## src/rtl/csa_pkg.sv

```systemverilog
// Shared types and sizing helpers for the carry-save accumulator.
// Contents:
//   csa_state_t  - controller states; the split-resolve encodings always exist
//   acc_width()  - accumulator/result width for a given operand width and beat limit
//   beat_width() - width of the beat counter (must be able to hold MAX_BEATS)
package csa_pkg;

  typedef enum logic [2:0] {
    IDLE       = 3'd0,
    ACCUM      = 3'd1,
    RESOLVE    = 3'd2,
    DONE       = 3'd3,
    RESOLVE_LO = 3'd4,
    RESOLVE_HI = 3'd5
  } csa_state_t;

  // One guard bit on top of the log2 growth keeps forced-length sums exact.
  function automatic int unsigned acc_width(input int unsigned width,
                                            input int unsigned max_beats);
    return width + $clog2(max_beats) + 1;
  endfunction

  function automatic int unsigned beat_width(input int unsigned max_beats);
    return $clog2(max_beats) + 1;
  endfunction

endpackage

```

## src/rtl/compress42_row.sv

```systemverilog
// One row of 4:2 compressors reducing four ACC_WIDTH-bit rows to sum + carry.
// Ports:
//   in0..in3 - rows to reduce (all weight-aligned)
//   sum      - per-column sum bits, weight 2^i
//   carry    - carry out of column i (weight 2^(i+1)) for columns 0..ACC_WIDTH-2;
//              the top column's carry and its chain Cout fall off the result width
// Purely combinational; the inter-column Cout->Cin chain lives inside.
module compress42_row #(
  parameter int unsigned ACC_WIDTH = 21
) (
  input  logic [ACC_WIDTH-1:0] in0,
  input  logic [ACC_WIDTH-1:0] in1,
  input  logic [ACC_WIDTH-1:0] in2,
  input  logic [ACC_WIDTH-1:0] in3,
  output logic [ACC_WIDTH-1:0] sum,
  output logic [ACC_WIDTH-2:0] carry
);

  // cin_col[i] is the chain carry entering column i; column 0 has none.
  logic [ACC_WIDTH-1:0] cin_col;

  assign cin_col[0] = 1'b0;

  for (genvar i = 0; i < ACC_WIDTH; i++) begin : g_col
    logic s1;

    // First full adder over in0..in2, second over s1, in3 and the chain carry.
    assign s1     = in0[i] ^ in1[i] ^ in2[i];
    assign sum[i] = s1 ^ in3[i] ^ cin_col[i];

    if (i < ACC_WIDTH - 1) begin : g_carry
      assign cin_col[i+1] = (in0[i] & in1[i]) | (in0[i] & in2[i]) | (in1[i] & in2[i]);
      assign carry[i]     = (s1 & in3[i]) | (s1 & cin_col[i]) | (in3[i] & cin_col[i]);
    end
  end

endmodule

```

## src/rtl/carry_save_accumulator.sv

```systemverilog
// Sequential multi-operand adder: folds a stream of operand pairs into a
// carry-save accumulator through a single reused 4:2 compressor row, then
// resolves it with a carry-propagate add and presents the sum.
// Ports:
//   clk, reset_n         - clock, synchronous active-low reset
//   in_valid/in_ready    - operand pair handshake; in_a, in_b operands, in_last ends txn
//   out_valid/out_ready  - result handshake; out_sum (mod 2^ACC_WIDTH), out_beats
//   busy                 - controller not idle
// Build option: define CSA_CPA_PIPE_EN to split the final add over two cycles
// (low half, then high half plus registered carry); results are identical.
module carry_save_accumulator
  import csa_pkg::*;
#(
  parameter  int unsigned WIDTH      = 16,
  parameter  int unsigned MAX_BEATS  = 16,
  localparam int unsigned ACC_WIDTH  = acc_width(WIDTH, MAX_BEATS),
  localparam int unsigned BEAT_WIDTH = beat_width(MAX_BEATS)
) (
  input  logic                  clk,
  input  logic                  reset_n,
  input  logic                  in_valid,
  output logic                  in_ready,
  input  logic [WIDTH-1:0]      in_a,
  input  logic [WIDTH-1:0]      in_b,
  input  logic                  in_last,
  output logic                  out_valid,
  input  logic                  out_ready,
  output logic [ACC_WIDTH-1:0]  out_sum,
  output logic [BEAT_WIDTH-1:0] out_beats,
  output logic                  busy
);

`ifdef CSA_CPA_PIPE_EN
  localparam csa_state_t RES_FIRST = RESOLVE_LO;
`else
  localparam csa_state_t RES_FIRST = RESOLVE;
`endif

  csa_state_t state, next_state;

  logic [ACC_WIDTH-1:0]  acc_sum;
  logic [ACC_WIDTH-2:0]  acc_carry;   // top carry bit would be shifted out, so never stored
  logic [ACC_WIDTH-1:0]  carry_sh;
  logic [BEAT_WIDTH-1:0] beat_cnt;
  logic [BEAT_WIDTH-1:0] beat_next;
  logic [ACC_WIDTH-1:0]  op_sum;
  logic [ACC_WIDTH-1:0]  op_carry;
  logic [ACC_WIDTH-1:0]  row_sum;
  logic [ACC_WIDTH-2:0]  row_carry;
  logic                  can_accept;
  logic                  accept;
  logic                  terminate;

  assign carry_sh = {acc_carry, 1'b0};

  // Next-state and beat bookkeeping.
  always_comb begin
    next_state = state;
    can_accept = (state == IDLE) || (state == ACCUM);
    accept     = in_valid && can_accept;
    beat_next  = (state == IDLE) ? BEAT_WIDTH'(1) : beat_cnt + BEAT_WIDTH'(1);
    terminate  = in_last || (beat_next == BEAT_WIDTH'(MAX_BEATS));
    // First beat of a transaction sees zero state, which clears the accumulator.
    op_sum     = (state == IDLE) ? '0 : acc_sum;
    op_carry   = (state == IDLE) ? '0 : carry_sh;

    case (state)
      IDLE, ACCUM: begin
        if (accept) begin
          next_state = terminate ? RES_FIRST : ACCUM;
        end
      end
      RESOLVE:    next_state = DONE;
      RESOLVE_LO: next_state = RESOLVE_HI;
      RESOLVE_HI: next_state = DONE;
      DONE: begin
        if (out_ready) begin
          next_state = IDLE;
        end
      end
      default:    next_state = IDLE;
    endcase
  end

  compress42_row #(
    .ACC_WIDTH(ACC_WIDTH)
  ) u_row (
    .in0   (ACC_WIDTH'(in_a)),
    .in1   (ACC_WIDTH'(in_b)),
    .in2   (op_sum),
    .in3   (op_carry),
    .sum   (row_sum),
    .carry (row_carry)
  );

  // State register.
  always_ff @(posedge clk) begin
    if (!reset_n) begin
      state <= IDLE;
    end else begin
      state <= next_state;
    end
  end

`ifdef CSA_CPA_PIPE_EN
  localparam int unsigned LO_W  = ACC_WIDTH / 2;
  localparam int unsigned LO_W1 = LO_W + 1;
  localparam int unsigned HI_W  = ACC_WIDTH - LO_W;

  logic [LO_W-1:0] res_lo;
  logic            cpa_carry;
  logic [LO_W:0]   lo_add;
  logic [HI_W-1:0] hi_add;

  assign lo_add = LO_W1'(acc_sum[LO_W-1:0]) + LO_W1'(carry_sh[LO_W-1:0]);
  assign hi_add = acc_sum[ACC_WIDTH-1:LO_W] + carry_sh[ACC_WIDTH-1:LO_W] + HI_W'(cpa_carry);
`endif

  // Registered outputs and datapath; status flags track the upcoming state.
  always_ff @(posedge clk) begin
    if (!reset_n) begin
      in_ready  <= 1'b1;
      busy      <= 1'b0;
      out_valid <= 1'b0;
      acc_sum   <= '0;
      acc_carry <= '0;
      beat_cnt  <= '0;
      out_sum   <= '0;
      out_beats <= '0;
`ifdef CSA_CPA_PIPE_EN
      res_lo    <= '0;
      cpa_carry <= 1'b0;
`endif
    end else begin
      in_ready  <= (next_state == IDLE) || (next_state == ACCUM);
      busy      <= next_state != IDLE;
      out_valid <= next_state == DONE;

      if (accept) begin
        acc_sum   <= row_sum;
        acc_carry <= row_carry;
        beat_cnt  <= beat_next;
      end

      case (state)
`ifdef CSA_CPA_PIPE_EN
        RESOLVE_LO: begin
          res_lo    <= lo_add[LO_W-1:0];
          cpa_carry <= lo_add[LO_W];
        end
        RESOLVE_HI: begin
          out_sum   <= {hi_add, res_lo};
          out_beats <= beat_cnt;
        end
`else
        RESOLVE: begin
          out_sum   <= acc_sum + carry_sh;
          out_beats <= beat_cnt;
        end
`endif
        default: ;
      endcase
    end
  end

endmodule

```

## config.mk

```make
export PLATFORM = ihp-sg13g2
export DESIGN_NAME = carry_save_accumulator
export DESIGN_NICKNAME = d
export VERILOG_FILES = /design/src/rtl/csa_pkg.sv /design/src/rtl/compress42_row.sv /design/src/rtl/carry_save_accumulator.sv
export SDC_FILE = /design/constraint.sdc
export NUM_CORES = 1
export LEC_CHECK = 0
export BUFFER_PORTS_ARGS = -buffer_cell sg13g2_buf_2
export CAP_MARGIN = 20
export CORE_MARGIN = 20
export CORE_UTILIZATION = 30
export CTS_CLUSTER_DIAMETER = 40
export DETAILED_ROUTE_END_ITERATION = 8
export PLACE_DENSITY = 0.44
export REMOVE_ABC_BUFFERS = 1
export SYNTH_ARGS = -nofsm -noshare
export SYNTH_HDL_FRONTEND = slang
export SYNTH_SLANG_ARGS = --single-unit
```

## constraint.sdc

```tcl
create_clock -name clk -period 3.6 [get_ports clk]
set_input_delay 0.36 -clock clk [delete_from_list [all_inputs] [get_ports clk]]
set_output_delay 0.36 -clock clk [all_outputs]
set_load 0.01 [all_outputs]
```

== Word level (Yosys, flattened, before mapping) ==
Index checks and enable logic that the tools add are counted.

* Add/sub/neg operators: 2
* Eq/ne operators: 8
* Mux-type cells: 7
* Bitwise gates (word level): 233
* Reductions and logical operators: 9

{| class="wikitable"
|+ Operators with widths
! operator !! number
|-
| 1-bit bitwise AND || 100
|-
| 1-bit bitwise XOR || 69
|-
| 1-bit OR || 64
|-
| 21-bit 2-to-1 mux || 2
|-
| 21-bit adder || 1
|-
| 3-bit case mux with 4 select lines || 1
|-
| 3-bit by 2-bit == test with 1-bit output (second input constant) || 3
|-
| 3-bit by 1-bit == test with 1-bit output (second input constant) || 2
|-
| 3-bit == test (second input constant) || 2
|-
| 3-bit logical NOT || 2
|-
| 3-bit 2-to-1 mux || 2
|-
| 5-bit by 1-bit adder with 5-bit output (second input constant) || 1
|-
| 5-bit == test (second input constant) || 1
|-
| 5-bit 2-to-1 mux || 1
|-
| 2-bit OR reduction || 2
|-
| 1-bit logical OR || 3
|-
| 3-bit nonzero test || 1
|-
| 2-bit 2-to-1 mux || 1
|-
| 1-bit logical AND || 1
|}

* Flip-flop bits (word level): 78
* Bits of input ports: 37
* Output and inout port bits: 29
* Logic and storage cells: 268

== Depth between registers and ports, before layout ==
Gate-level depths: netlist (run 1).

* Depth in word-level cells: 9
* Gate-level depth with buffers: 12
* Gate-level depth less buffers: 10

== Modules after synthesis ==
A second synthesis (run 1) with hierarchy kept.

* Cell total of the unflattened synthesis: 805
* Area, all modules: 11125.0 um2

{| class="wikitable"
|+ Modules (own cells, without submodules)
! module !! times used !! cells each !! area each (um2) !! sequential area each (um2)
|-
| carry_save_accumulator || 1 || 582 || 8531.1 || 3821.1
|-
| compress42_row || 1 || 223 || 2593.9 || 0.0
|}

== Worst setup path after synthesis (run 1) ==
OpenSTA, ideal clock, no wires.

* Path type: flip-flop to flip-flop
* From: register acc_sum[2]
* To: register out_sum[14]
* Data arrival time: 1.458 ns
* Setup slack: 2.014 ns
* Stages on the path, launching flop included: 12
* Buffers on the path: 1
* Clock period less this slack: 1.586 ns
* Cells stage by stage: dfrbpq_1 > a22oi_1 > o21ai_1 > nand3_1 > a221oi_1 > buf_2 > nor4_1 > nor4_2 > o21ai_1 > o21ai_1 > xnor2_1 > a21oi_1

* Word-level cells in the longest chain between the ends: 1

{| class="wikitable"
|+ Ends and longest elaborated chain
! item !! line !! text
|-
| from (decl) || carry_save_accumulator.sv:41 || <nowiki>logic [ACC_WIDTH-1:0] acc_sum;</nowiki>
|-
| from (signal assigned) || carry_save_accumulator.sv:140 || <nowiki>acc_sum <= row_sum;</nowiki>
|-
| 21-bit adder || carry_save_accumulator.sv:157 || <nowiki>out_sum <= acc_sum + carry_sh;</nowiki>
|-
| to (signal assigned) || carry_save_accumulator.sv:157 ||
|-
| to (decl) || carry_save_accumulator.sv:28 || <nowiki>output logic [ACC_WIDTH-1:0] out_sum,</nowiki>
|}

Every way passes these cells.
A chain may end at the register's enable or synchronous reset.

== Worst setup path after layout (run 1) ==
Ends and elaborated chain as after synthesis.

==> results of run 1 <==
## worst paths after layout
check,from,slack (ns),end
worst max register to register,acc_sum[2]$_SDFFE_PN0P_,1.68,out_sum[14]$_SDFFE_PN0P_
worst max-delay path,acc_sum[2]$_SDFFE_PN0P_,1.68,out_sum[14]$_SDFFE_PN0P_
worst min register to register,out_sum[16]$_SDFFE_PN0P_,0.29,out_sum[16]$_SDFFE_PN0P_
worst min-delay path,out_sum[16]$_SDFFE_PN0P_,0.29,out_sum[16]$_SDFFE_PN0P_
## per-stage QoR
step                area (um^2)  setup WS, ns  util [%]
floorplan                  9770          1.94         -
global placement          10700          1.68      34.2
detailed placement        10700          1.66      34.2
CTS                       11400          1.63      36.6
global route              11400          1.49      36.6
finish                    11400          1.68      36.6
## layer usage
layer	up-vias	wire length [um]	GRT usage, %
Metal1	2623	-	-
Metal5	-	0	0
Metal3	38	9140	9.44
Metal2	2042	10300	13.3
Metal4	0	142	0
## worst reg2reg max path, delay by kind of cell (launching register included)
family,cells,stage delay [ns]
flops,1,0.23
compound gates,6,0.99
simple gates,3,0.48
xor+xnor,1,0.11
## logic make-up after synthesis
group / after synthesis / synth area share [%]
DFF: 77 / 38.9
AOI/OAI and AO/OA: 165 / 16.1
other: 1 / 0.0749
muxes: 2 / 0.374
and+or+nand+nor: 306 / 25.3
xor gates and xnor gates: 92 / 13.8
buffers and inverters: 67 / 5.45
## synth_stat cells (4+ instances only)
library cell,number
o21ai_1,63
nor4_1,8
xnor2_1,78
buf_1,41
dfrbpq_1,77
buf_4,5
nor3_1,11
a21o_1,6
a221oi_1,4
a22oi_1,13
nand2_1,107
xor2_1,14
or3_1,6
nand2b_1,5
or2_1,7
buf_2,12
nor2b_1,6
a21oi_1,79
inv_1,9
nand3_1,15
and2_1,12
nor2_1,118
and3_1,7
## registers in the layout, summed over array words and instances, names as in the netlist
register / count
out_beats: 5
beat_cnt: 5
busy: 1
state: 3
acc_sum: 21
acc_carry: 19
out_valid: 1
in_ready: 1
out_sum: 21
## cell type report
cell class / instances / area share [%]
Timing Repair Buffer: 107 / 7.83
Tie cell: 77 / 4.89
Multi-Input combinational cell: 565 / 47.1
Clock inverter: 3 / 0.143
Sequential cell: 77 / 33.0
Clock buffer: 17 / 6.56
Inverter: 9 / 0.429
## where the power goes
| group | internal [mW] | switching, mW |
|---|---|---|
| Combinational | 0.145 | 0.203 |
| Sequential | 1.23 | 0.0415 |
| Clock | 0.667 | 0.294 |
| Total | 2.04 | 0.538 |
## cells in the final DEF, fill, tap and decap left out
master      n
buf_16     16
a22oi_1    13
a221oi_1    4
o21ai_1    63
xor2_1     14
buf_1      42
mux2_1      2
nor4_1      8
nor2_1    118
inv_1      12
xnor2_1    78
nand2_1   107
a21oi_1    79
dfrbpq_1   77
buf_2      65
nand4_1     2
nand2b_1    5
tiehi      77
nor2b_1     6
and2_1     12
or2_1       7
nand3_1    15
a21o_1      6
and3_1      7
or3_1       6
nor3_1     11
nor4_2      1
buf_8       1
and4_1      1
==> results.ini, run 1 <==
[outcome]
outcome = complete, but fails checks
failing_checks = fanout limit

[route]
drtAntennaViolNets = 0
routed_via_density = 5.50
dr.pass1.iters = 4
vias = 4703
wirelength_per_cell_um = 22.9
post-route-drc-count = 0
drt-initial-drc-count = 136
drt-total-wl_um = 19600

[layout]
drive_above_1_share_pct = 9.71
register_area_mm2 = 0.00377
stdcell_count = 855
multiInputGateArea_mm2 = 0.00539
synthToLayoutAreaGrowth_pct = 17.9
finish.net_count = 891
fillCellCount = 2071
diodes = 0

[worst_setup_path]
crit_type = reg2reg
cp_common_cell = o21ai_1
cp_top_family = compound AO/OA/AOI/OAI gates
crit_path_start_kind = flop
arrival_time_at_the_worst_endpoint_ns = 2.11
crit_path_end_kind = flop
r2r.worst_path.cells = 10
critical_path_fanout_max = 5
critical_path_cell_count = 10
worst_ep_required_time_ns = 3.78
cp_cell_sequence = a22oi_1 -> o21ai_1 -> nand3_1 -> a221oi_1 -> nor4_1 -> nor4_2 -> o21ai_1 -> o21ai_1 -> xnor2_1 -> a21oi_1
worst-path-buf-inv = 0
slowest_delay_ns = 0.36
critical_path_slowest_stage_cell = a221oi_1

[placed_design]
port_buffers = 65
placed_cells = 835
place_congestion = 0.509
hpwl_um = 15800

[pwr]
static-leakage-power_nw = 1280
areal_power_density_over_the_cells_mw_per_mm2 = 226
power.ir.vdd_worst_mv = 4.41
report.power.total_mw = 2.58

[synthesis]
synth_top_area_cell = dfrbpq_1
synth.yosys.seq_area_share_pct = 38.9
synthesis.instances = 710
netlist_area_before_placement_mm2 = 0.00969
netlist_top_cells_area = dfrbpq_1, xnor2_1, nor2_1
netlist.area_leader.share_pct = 38.9
yosysWarnings = 1
synth-seq-cells = 77
dominantRegCellSynth = dfrbpq_1
number_of_distinct_library_cells_after_synthesis = 28
synth_area_per_cell_um2 = 13.7

[sta]
final.min_clock_period_ns = 1.92
finalSetupViolCount = 0
whs_ns = 0.293
slew_headroom_pct = 85.8
final.setup.tns_ns = 0
post-route-period-util_pct = 53.5
clock.fmax_ghz = 0.520
worst_max_slew_pin_slew_ns = 0.355
drv_fanout = 1
skew_ns = 0.0119
unrepaired_setup_endpoints_after_global_routing = no
drv_slew = 0
final_hold_viol_count = 0

[clocking]
clk-insertion-delay-late_ns = 0.31
htreeDepth = 4
clk_path_buf_depth = 2
cts_num_sinks = 77
cts_setup_buffers = 0
clk_root_buffer_cell = buf_8
count_of_instances_resized_after_the_clock_tree_is_built = 0
cts.hold.buffers_added = 0
cts_inserted_buffers = 17
cts_clock_pin_slew_for_the_worst_setup_and_hold_paths_ns = 0.03
cts_tree = done

[grt]
grt_remaining_overflow = 0
pin_count_of_the_biggest_net_entering_global_routing = 17
globalRouteTotalUtil_pct = 5.59
number_of_global_route_vias_before_repair = 4837
wire_length_of_the_first_global_routing_pass_um = 31100
antenna_violations_before_repair = 0

[die]
dieWidth_um = 220
floorplan.die_area_mm2 = 0.0483
floorplan.initialDensity_pct = 31.1
die-height_um = 220
i_o_pin_count = 66
core-area_mm2 = 0.0312
row_count = 46
floorplan.tapcells = 0

[run]
timing.max_cap.violations = 0

[min_path]
path_category_of_the_worst_min_delay_check = reg2reg
hold_depth = 2

Note: power is estimated with default switching activity, not from simulation.
==> run 2, diff against run 1 <==
--- a/config.mk
+++ b/config.mk
@@ -5,13 +5,14 @@
 export SDC_FILE = /design/constraint.sdc
 export NUM_CORES = 1
 export LEC_CHECK = 0
+export ABC_AREA = 1
 export BUFFER_PORTS_ARGS = -buffer_cell sg13g2_buf_2
 export CAP_MARGIN = 20
 export CORE_MARGIN = 20
 export CORE_UTILIZATION = 30
 export CTS_CLUSTER_DIAMETER = 40
 export DETAILED_ROUTE_END_ITERATION = 8
-export PLACE_DENSITY = 0.44
+export PLACE_DENSITY = 0.46
 export REMOVE_ABC_BUFFERS = 1
 export SYNTH_ARGS = -nofsm -noshare
 export SYNTH_HDL_FRONTEND = slang
==> constraint.sdc (replaced) <==
create_clock -name clk -period 1.72 [get_ports clk]
set_input_delay 0.172 -clock clk [delete_from_list [all_inputs] [get_ports clk]]
set_output_delay 0.172 -clock clk [all_outputs]
set_load 0.01 [all_outputs]
==> results.ini, run 2 <==
[clocking]
cts_tree = done
cts_inserted_buffers = 17
cts_clock_pin_slew_for_the_worst_setup_and_hold_paths_ns = 0.03
htreeDepth = 4
clk_root_buffer_cell = buf_8
clk_path_buf_depth = 2
clk-insertion-delay-late_ns = 0.30
cts.hold.buffers_added = 0
cts_num_sinks = 77

[synthesis]
dominantRegCellSynth = dfrbpq_1
netlist_top_cells_area = dfrbpq_1, nand2_1, o21ai_1
synth_area_per_cell_um2 = 13.4
combinational_family_with_the_most_area_after_synthesis = simple AND/OR/NAND/NOR gates
synthesis.instances = 662
synth_top_area_cell = dfrbpq_1
post_synth_most_frequent_cells = nand2_1, dfrbpq_1, inv_1
yosysWarnings = 1
synth-seq-cells = 77
synthXorXnorAreaFrac_pct = 7.71
number_of_distinct_library_cells_after_synthesis = 23
yosysMostFrequentCell = nand2_1
synth.yosys.seq_area_share_pct = 42.6
netlist.area_leader.share_pct = 42.6
synth_compound_area_share_pct = 17.5
synth_mux_area_share_pct = 0
synth_simple_gate_area_share_pct = 25.0
netlist_area_before_placement_mm2 = 0.00885

[worst_setup_path]
slowest_delay_ns = 0.19
crit_path_start_kind = flop
crit_path_end_kind = flop
crit_type = reg2reg
cp_cell_sequence = nand2_2 -> o21ai_1 -> nand2_2 -> nand3_1 -> nand3_1 -> nand2_2 -> nand2_2 -> nand2_2 -> nand3_1 -> nand2_2 -> nand3_1 -> nand2_2 -> nand2_2 -> nand2_2 -> nand2_2 -> nand2_2 -> nand2_2 -> nand2_2 -> nand2_2 -> nand2_2 -> nor2b_1 -> nor2b_1
worst_ep_required_time_ns = 1.90
cp_common_cell = nand2_2
arrival_time_at_the_worst_endpoint_ns = 1.87
critical_path_fanout_max = 3
critical_path_slowest_stage_cell = dfrbpq_2
ff_to_ff_setup_slack_ns = 0.03

[layout]
stdcell_count = 869
final_cell_mix = nand2_1, inv_1, tiehi, dfrbpq_1, o21ai_1
most_frequent_standard_cell_in_the_layout_excluding_fill_and_tap_cells = nand2_1
diodes = 0
fillCellCount = 1876
multiInputGateArea_mm2 = 0.00446
drive_above_1_share_pct = 14.0
finish.net_count = 905
synthToLayoutAreaGrowth_pct = 26.1
stdcell_area_mm2 = 0.0112
register_area_mm2 = 0.00378
biggestRegsByFlops = acc_sum: 21 flops, out_sum: 21 flops, acc_carry: 19 flops

[route]
wirelength_metal2_um = 9630
wl_metal3_um = 8280
routed_via_density = 5.22
dr.pass1.iters = 4
drt-initial-drc-count = 137
drt-total-wl_um = 18000
wirelength_per_cell_um = 20.7
post-route-drc-count = 0
vias = 4537
metal4_wirelength_um = 95
drtAntennaViolNets = 0

[grt]
global_route_metal2_utilization_pct = 13.0
antenna_violations_before_repair = 0
global_route_layer_with_the_greatest_usage = Metal2
pin_count_of_the_biggest_net_entering_global_routing = 17
grt_util_metal3_pct = 9.50
wire_length_of_the_first_global_routing_pass_um = 28500
grt_remaining_overflow = 0
globalRouteTotalUtil_pct = 5.54
grt_use_metal4_pct = 0
number_of_global_route_vias_before_repair = 4668

[pwr]
report.power.total_mw = 5.45
power.ir.vdd_worst_mv = 9.40
areal_power_density_over_the_cells_mw_per_mm2 = 488
static-leakage-power_nw = 1130

[sta]
finalSetupViolCount = 0
drv_slew = 0
post-route-period-util_pct = 98.4
clock.fmax_ghz = 0.591
final_hold_viol_count = 0
final.min_clock_period_ns = 1.69
drv_fanout = 1
slew_headroom_pct = 81.1
unrepaired_setup_endpoints_after_global_routing = yes
skew_ns = 0.00740
postLayoutSetupSlackWorst_ns = 0.0284
worst_max_slew_pin_slew_ns = 0.473

[die]
row_count = 44
floorplan.initialDensity_pct = 31.0
floorplan.die_area_mm2 = 0.0448
floorplan.tapcells = 0
i_o_pin_count = 66
core-area_mm2 = 0.0285
dieWidth_um = 212
die-height_um = 212

[placed_design]
port_buffers = 65
hpwl_um = 14500
placed_cell_areas_mm2 = 0.0102
place_congestion = 0.502
placed_cells = 820
dpl_worst_slack_ns = -0.00518

[run]
timing.max_cap.violations = 0

[min_path]
path_category_of_the_worst_min_delay_check = in2reg

[outcome]
failing_checks = fanout limit
outcome = complete, but fails checks

==> run 2: final timing paths <==
check | startpoint | endpoint | depth (start not counted)
max | acc_sum[2]$_SDFFE_PN0P_ | out_sum[19]$_SDFFE_PN0P_ | 22
max reg2reg | acc_sum[2]$_SDFFE_PN0P_ | out_sum[19]$_SDFFE_PN0P_ | 22
min reg2reg | beat_cnt[4]$_SDFFE_PN0P_ | out_beats[4]$_SDFFE_PN0P_ | 2
min | reset_n | acc_sum[8]$_SDFFE_PN0P_ | 3
==> run 2: kinds of logic after synthesis <==
| group | Yosys count |
|---|---|
| AND/OR/NAND/NOR | 271 |
| buffers and inverters | 105 |
| XOR/XNOR | 47 |
| other | 1 |
| flip-flops | 77 |
| AO/OA/AOI/OAI | 161 |
==> run 2: critical path: cells and delay by family, from the launching register on <==
kind             cells  cell delay [ns]
AO/OA/AOI/OAI        1             0.15
flip-flops           1             0.19
AND/OR/NAND/NOR     21             1.23
==> run 2: metrics by stage <==
stage          hold WS, ns  setup TNS, ns  util, %
2_1_floorplan        0.259         -42.21        -
3_3_place_gp         0.296              0     35.6
3_5_place_dp         0.299       -0.00702     35.6
4_1_cts             0.0665              0     38.9
5_1_grt             0.0456         -0.444     39.1
6_report            0.0711              0     39.1
==> run 2: power by group <==
group	switching, mW	internal [mW]
clock network	0.618	1.40
registers	0.0608	2.60
logic	0.462	0.313
==> run 2: timing repair <==
item | CTS | global route
resized for setup | 2 | 6
pin swaps | 5 | 8
gates cloned | 0 | 0
setup buffers | 23 | 8
endpoints found under the setup margin | 2 | 7
==> run 2: layer usage <==
layer,part of all wire (%),vias to the layer above
Metal5,0,-
Metal1,-,2548
Metal3,46,26
Metal2,53,1963
Metal4,0.53,0
==> run 2: cell type report <==
type	instances	area share (%)
Tie cell	77	5.01
Clock inverter	3	0.146
Sequential cell	77	33.9
Inverter	77	3.81
Multi-Input combinational cell	479	40.0
Clock buffer	17	6.72
Timing Repair Buffer	139	10.5
==> run 3, diff against run 2 <==
--- a/config.mk
+++ b/config.mk
@@ -13,6 +13,7 @@
 export CTS_CLUSTER_DIAMETER = 40
 export DETAILED_ROUTE_END_ITERATION = 8
 export PLACE_DENSITY = 0.46
+export RECOVER_POWER = 100
 export REMOVE_ABC_BUFFERS = 1
 export SYNTH_ARGS = -nofsm -noshare
 export SYNTH_HDL_FRONTEND = slang
==> results.ini, run 3 (synthesis results as in run 2) <==
[pwr]
netSwitchingFraction_pct = 21.0
areal_power_density_over_the_cells_mw_per_mm2 = 490
internal_power_mw = 4.29
report.power.total_mw = 5.43
switchingPower_mw = 1.14
comb_power_share_pct = 13.9
power.ir.vdd_worst_mv = 9.41
seq_power_share_pct = 48.9
static-leakage-power_nw = 1130
p_clk_share_pct = 37.2

[die]
floorplan.die_area_mm2 = 0.0448
floorplan.tapcells = 0
dieWidth_um = 212
row_count = 44
core-area_mm2 = 0.0285
i_o_pin_count = 66
die-height_um = 212
floorplan.initialDensity_pct = 31.0

[worst_setup_path]
critical_path_fanout_max = 3
crit_path_end_kind = flop
crit_path_start_kind = flop
arrival_time_at_the_worst_endpoint_ns = 1.88
ff_to_ff_setup_slack_ns = 0.03
startpoint = acc_sum[2]$_SDFFE_PN0P_
rr_startpoint = acc_sum[2]$_SDFFE_PN0P_
worst_ep_required_time_ns = 1.90
crit_type = reg2reg

[clocking]
clk_root_buffer_cell = buf_8
htreeDepth = 4
cts.hold.buffers_added = 0
cts_tree = done
cts_inserted_buffers = 17
cts_clock_pin_slew_for_the_worst_setup_and_hold_paths_ns = 0.03
clk_path_buf_depth = 2
clk-insertion-delay-late_ns = 0.30
cts_num_sinks = 77

[grt]
wire_length_of_the_first_global_routing_pass_um = 28500
antenna_violations_before_repair = 0
globalRouteTotalUtil_pct = 5.54
grt_remaining_overflow = 0
pin_count_of_the_biggest_net_entering_global_routing = 17
number_of_global_route_vias_before_repair = 4668

[route]
drtAntennaViolNets = 0
wirelength_per_cell_um = 20.7
drt-total-wl_um = 18000
vias = 4535
post-route-drc-count = 0
dr.pass1.iters = 4
drt-initial-drc-count = 134
routed_via_density = 5.22

[sta]
clock.fmax_ghz = 0.590
slew_headroom_pct = 81.1
post-route-period-util_pct = 98.5
final.setup.tns_ns = 0
finalSetupViolCount = 0
drv_fanout = 1
drv_slew = 0
final.min_clock_period_ns = 1.69
worst_max_slew_pin_slew_ns = 0.473
final_hold_viol_count = 0
unrepaired_setup_endpoints_after_global_routing = yes
skew_ns = 0.00773

[layout]
biggestRegsByFlops = acc_sum: 21 flops, out_sum: 21 flops, acc_carry: 19 flops
postLayoutCoreUtil_pct = 38.8
most_frequent_standard_cell_in_the_layout_excluding_fill_and_tap_cells = buf_1
synthToLayoutAreaGrowth_pct = 25.1
stdcell_area_mm2 = 0.0111
diodes = 0
drive_above_1_share_pct = 10.2
final_cell_mix = buf_1, nand2_1, inv_1, tiehi, dfrbpq_1
finish.net_count = 905

[outcome]
outcome = complete, but fails checks
failing_checks = fanout limit

[placed_design]
port_buffers = 65
hpwl_um = 14500
place_congestion = 0.502
placed_cell_areas_mm2 = 0.0102

[min_path]
hp-start = reset_n
path_category_of_the_worst_min_delay_check = in2reg

[run]
timing.max_cap.violations = 0

run 3: cell count changes in the layout (fill, tap and decap cells not counted):
cell | before | now
buf_4 | 1 | 0
nor3_1 | 17 | 18
nor3_2 | 1 | 0
buf_1 | 69 | 101
buf_2 | 67 | 37
buf_8 | 3 | 2
run 3: power groups by stage:
stage | Sequential, mW | Combinational, mW | Clock, mW
2_1_floorplan | 2.67 | 0.489 | 0
3_3_place_gp | 2.67 | 0.761 | 0
3_5_place_dp | 2.68 | 0.763 | 0
4_1_cts | 2.66 | 0.776 | 2.07
5_1_grt | 2.67 | 0.857 | 2.14
6_report | 2.66 | 0.754 | 2.02
run 3: final cells by class:
| type | instances | area (um^2) |
|---|---|---|
| repair buffers | 139 | 1090 |
| tie cells | 77 | 559 |
| flip-flops and latches | 77 | 3780 |
| multi-input cells | 479 | 4450 |
| inverters | 77 | 425 |
| clock inverters | 3 | 16.3 |
| clock buffers | 17 | 749 |
| fillers | 1892 | 17400 |
run 3: timing repair:
action	CTS	global route
endpoints found under the setup margin	2	7
gates resized for setup	2	6
setup buffers	23	8
pin swaps	5	8
run 3: path summary, 6_finish.rpt:
path / end / cells after the start
hold reg to reg: out_beats[4]$_SDFFE_PN0P_ / 2
setup / recovery: out_sum[19]$_SDFFE_PN0P_ / 22
setup reg to reg: out_sum[19]$_SDFFE_PN0P_ / 22
hold / removal: acc_sum[8]$_SDFFE_PN0P_ / 3
run 3: worst max-delay path, cell delays in order, from the launching register on:
cell	delay (ns)
dfrbpq_2	0.19
nand2_2	0.05
o21ai_1	0.15
nand2_2	0.08
nand3_1	0.07
nand3_1	0.11
nand2_2	0.06
nand2_2	0.05
nand2_2	0.03
nand3_1	0.10
nand2_2	0.06
nand3_1	0.10
nand2_2	0.05
nand2_2	0.05
nand2_2	0.05
nand2_2	0.05
nand2_2	0.04
nand2_2	0.05
nand2_2	0.04
nand2_2	0.04
nand2_2	0.03
nor2b_1	0.09
nor2b_1	0.03
run 3: stage by stage:
| step | setup slack, ns | hold WS [ns] | cells |
|---|---|---|---|
| global placement | 0.0441 | 0.296 | 820 |
| detailed placement | -0.00518 | 0.299 | 820 |
| global route | -0.132 | 0.0922 | 869 |
| finish | 0.0263 | 0.105 | 869 |
| CTS | 0.00613 | 0.0665 | 863 |
| floorplan | -1.35 | 0.259 | 710 |
run 3: metal layers:
layer   routed length [um]  up-vias  track usage (%)  part of all wire (%)
Metal5                   1        -                0                0.0056
Metal4                 114        2                0                  0.64
Metal3                8240       30             9.50                    46
Metal2                9600     1954             13.0                    53
Metal1                   -     2549                -                     -
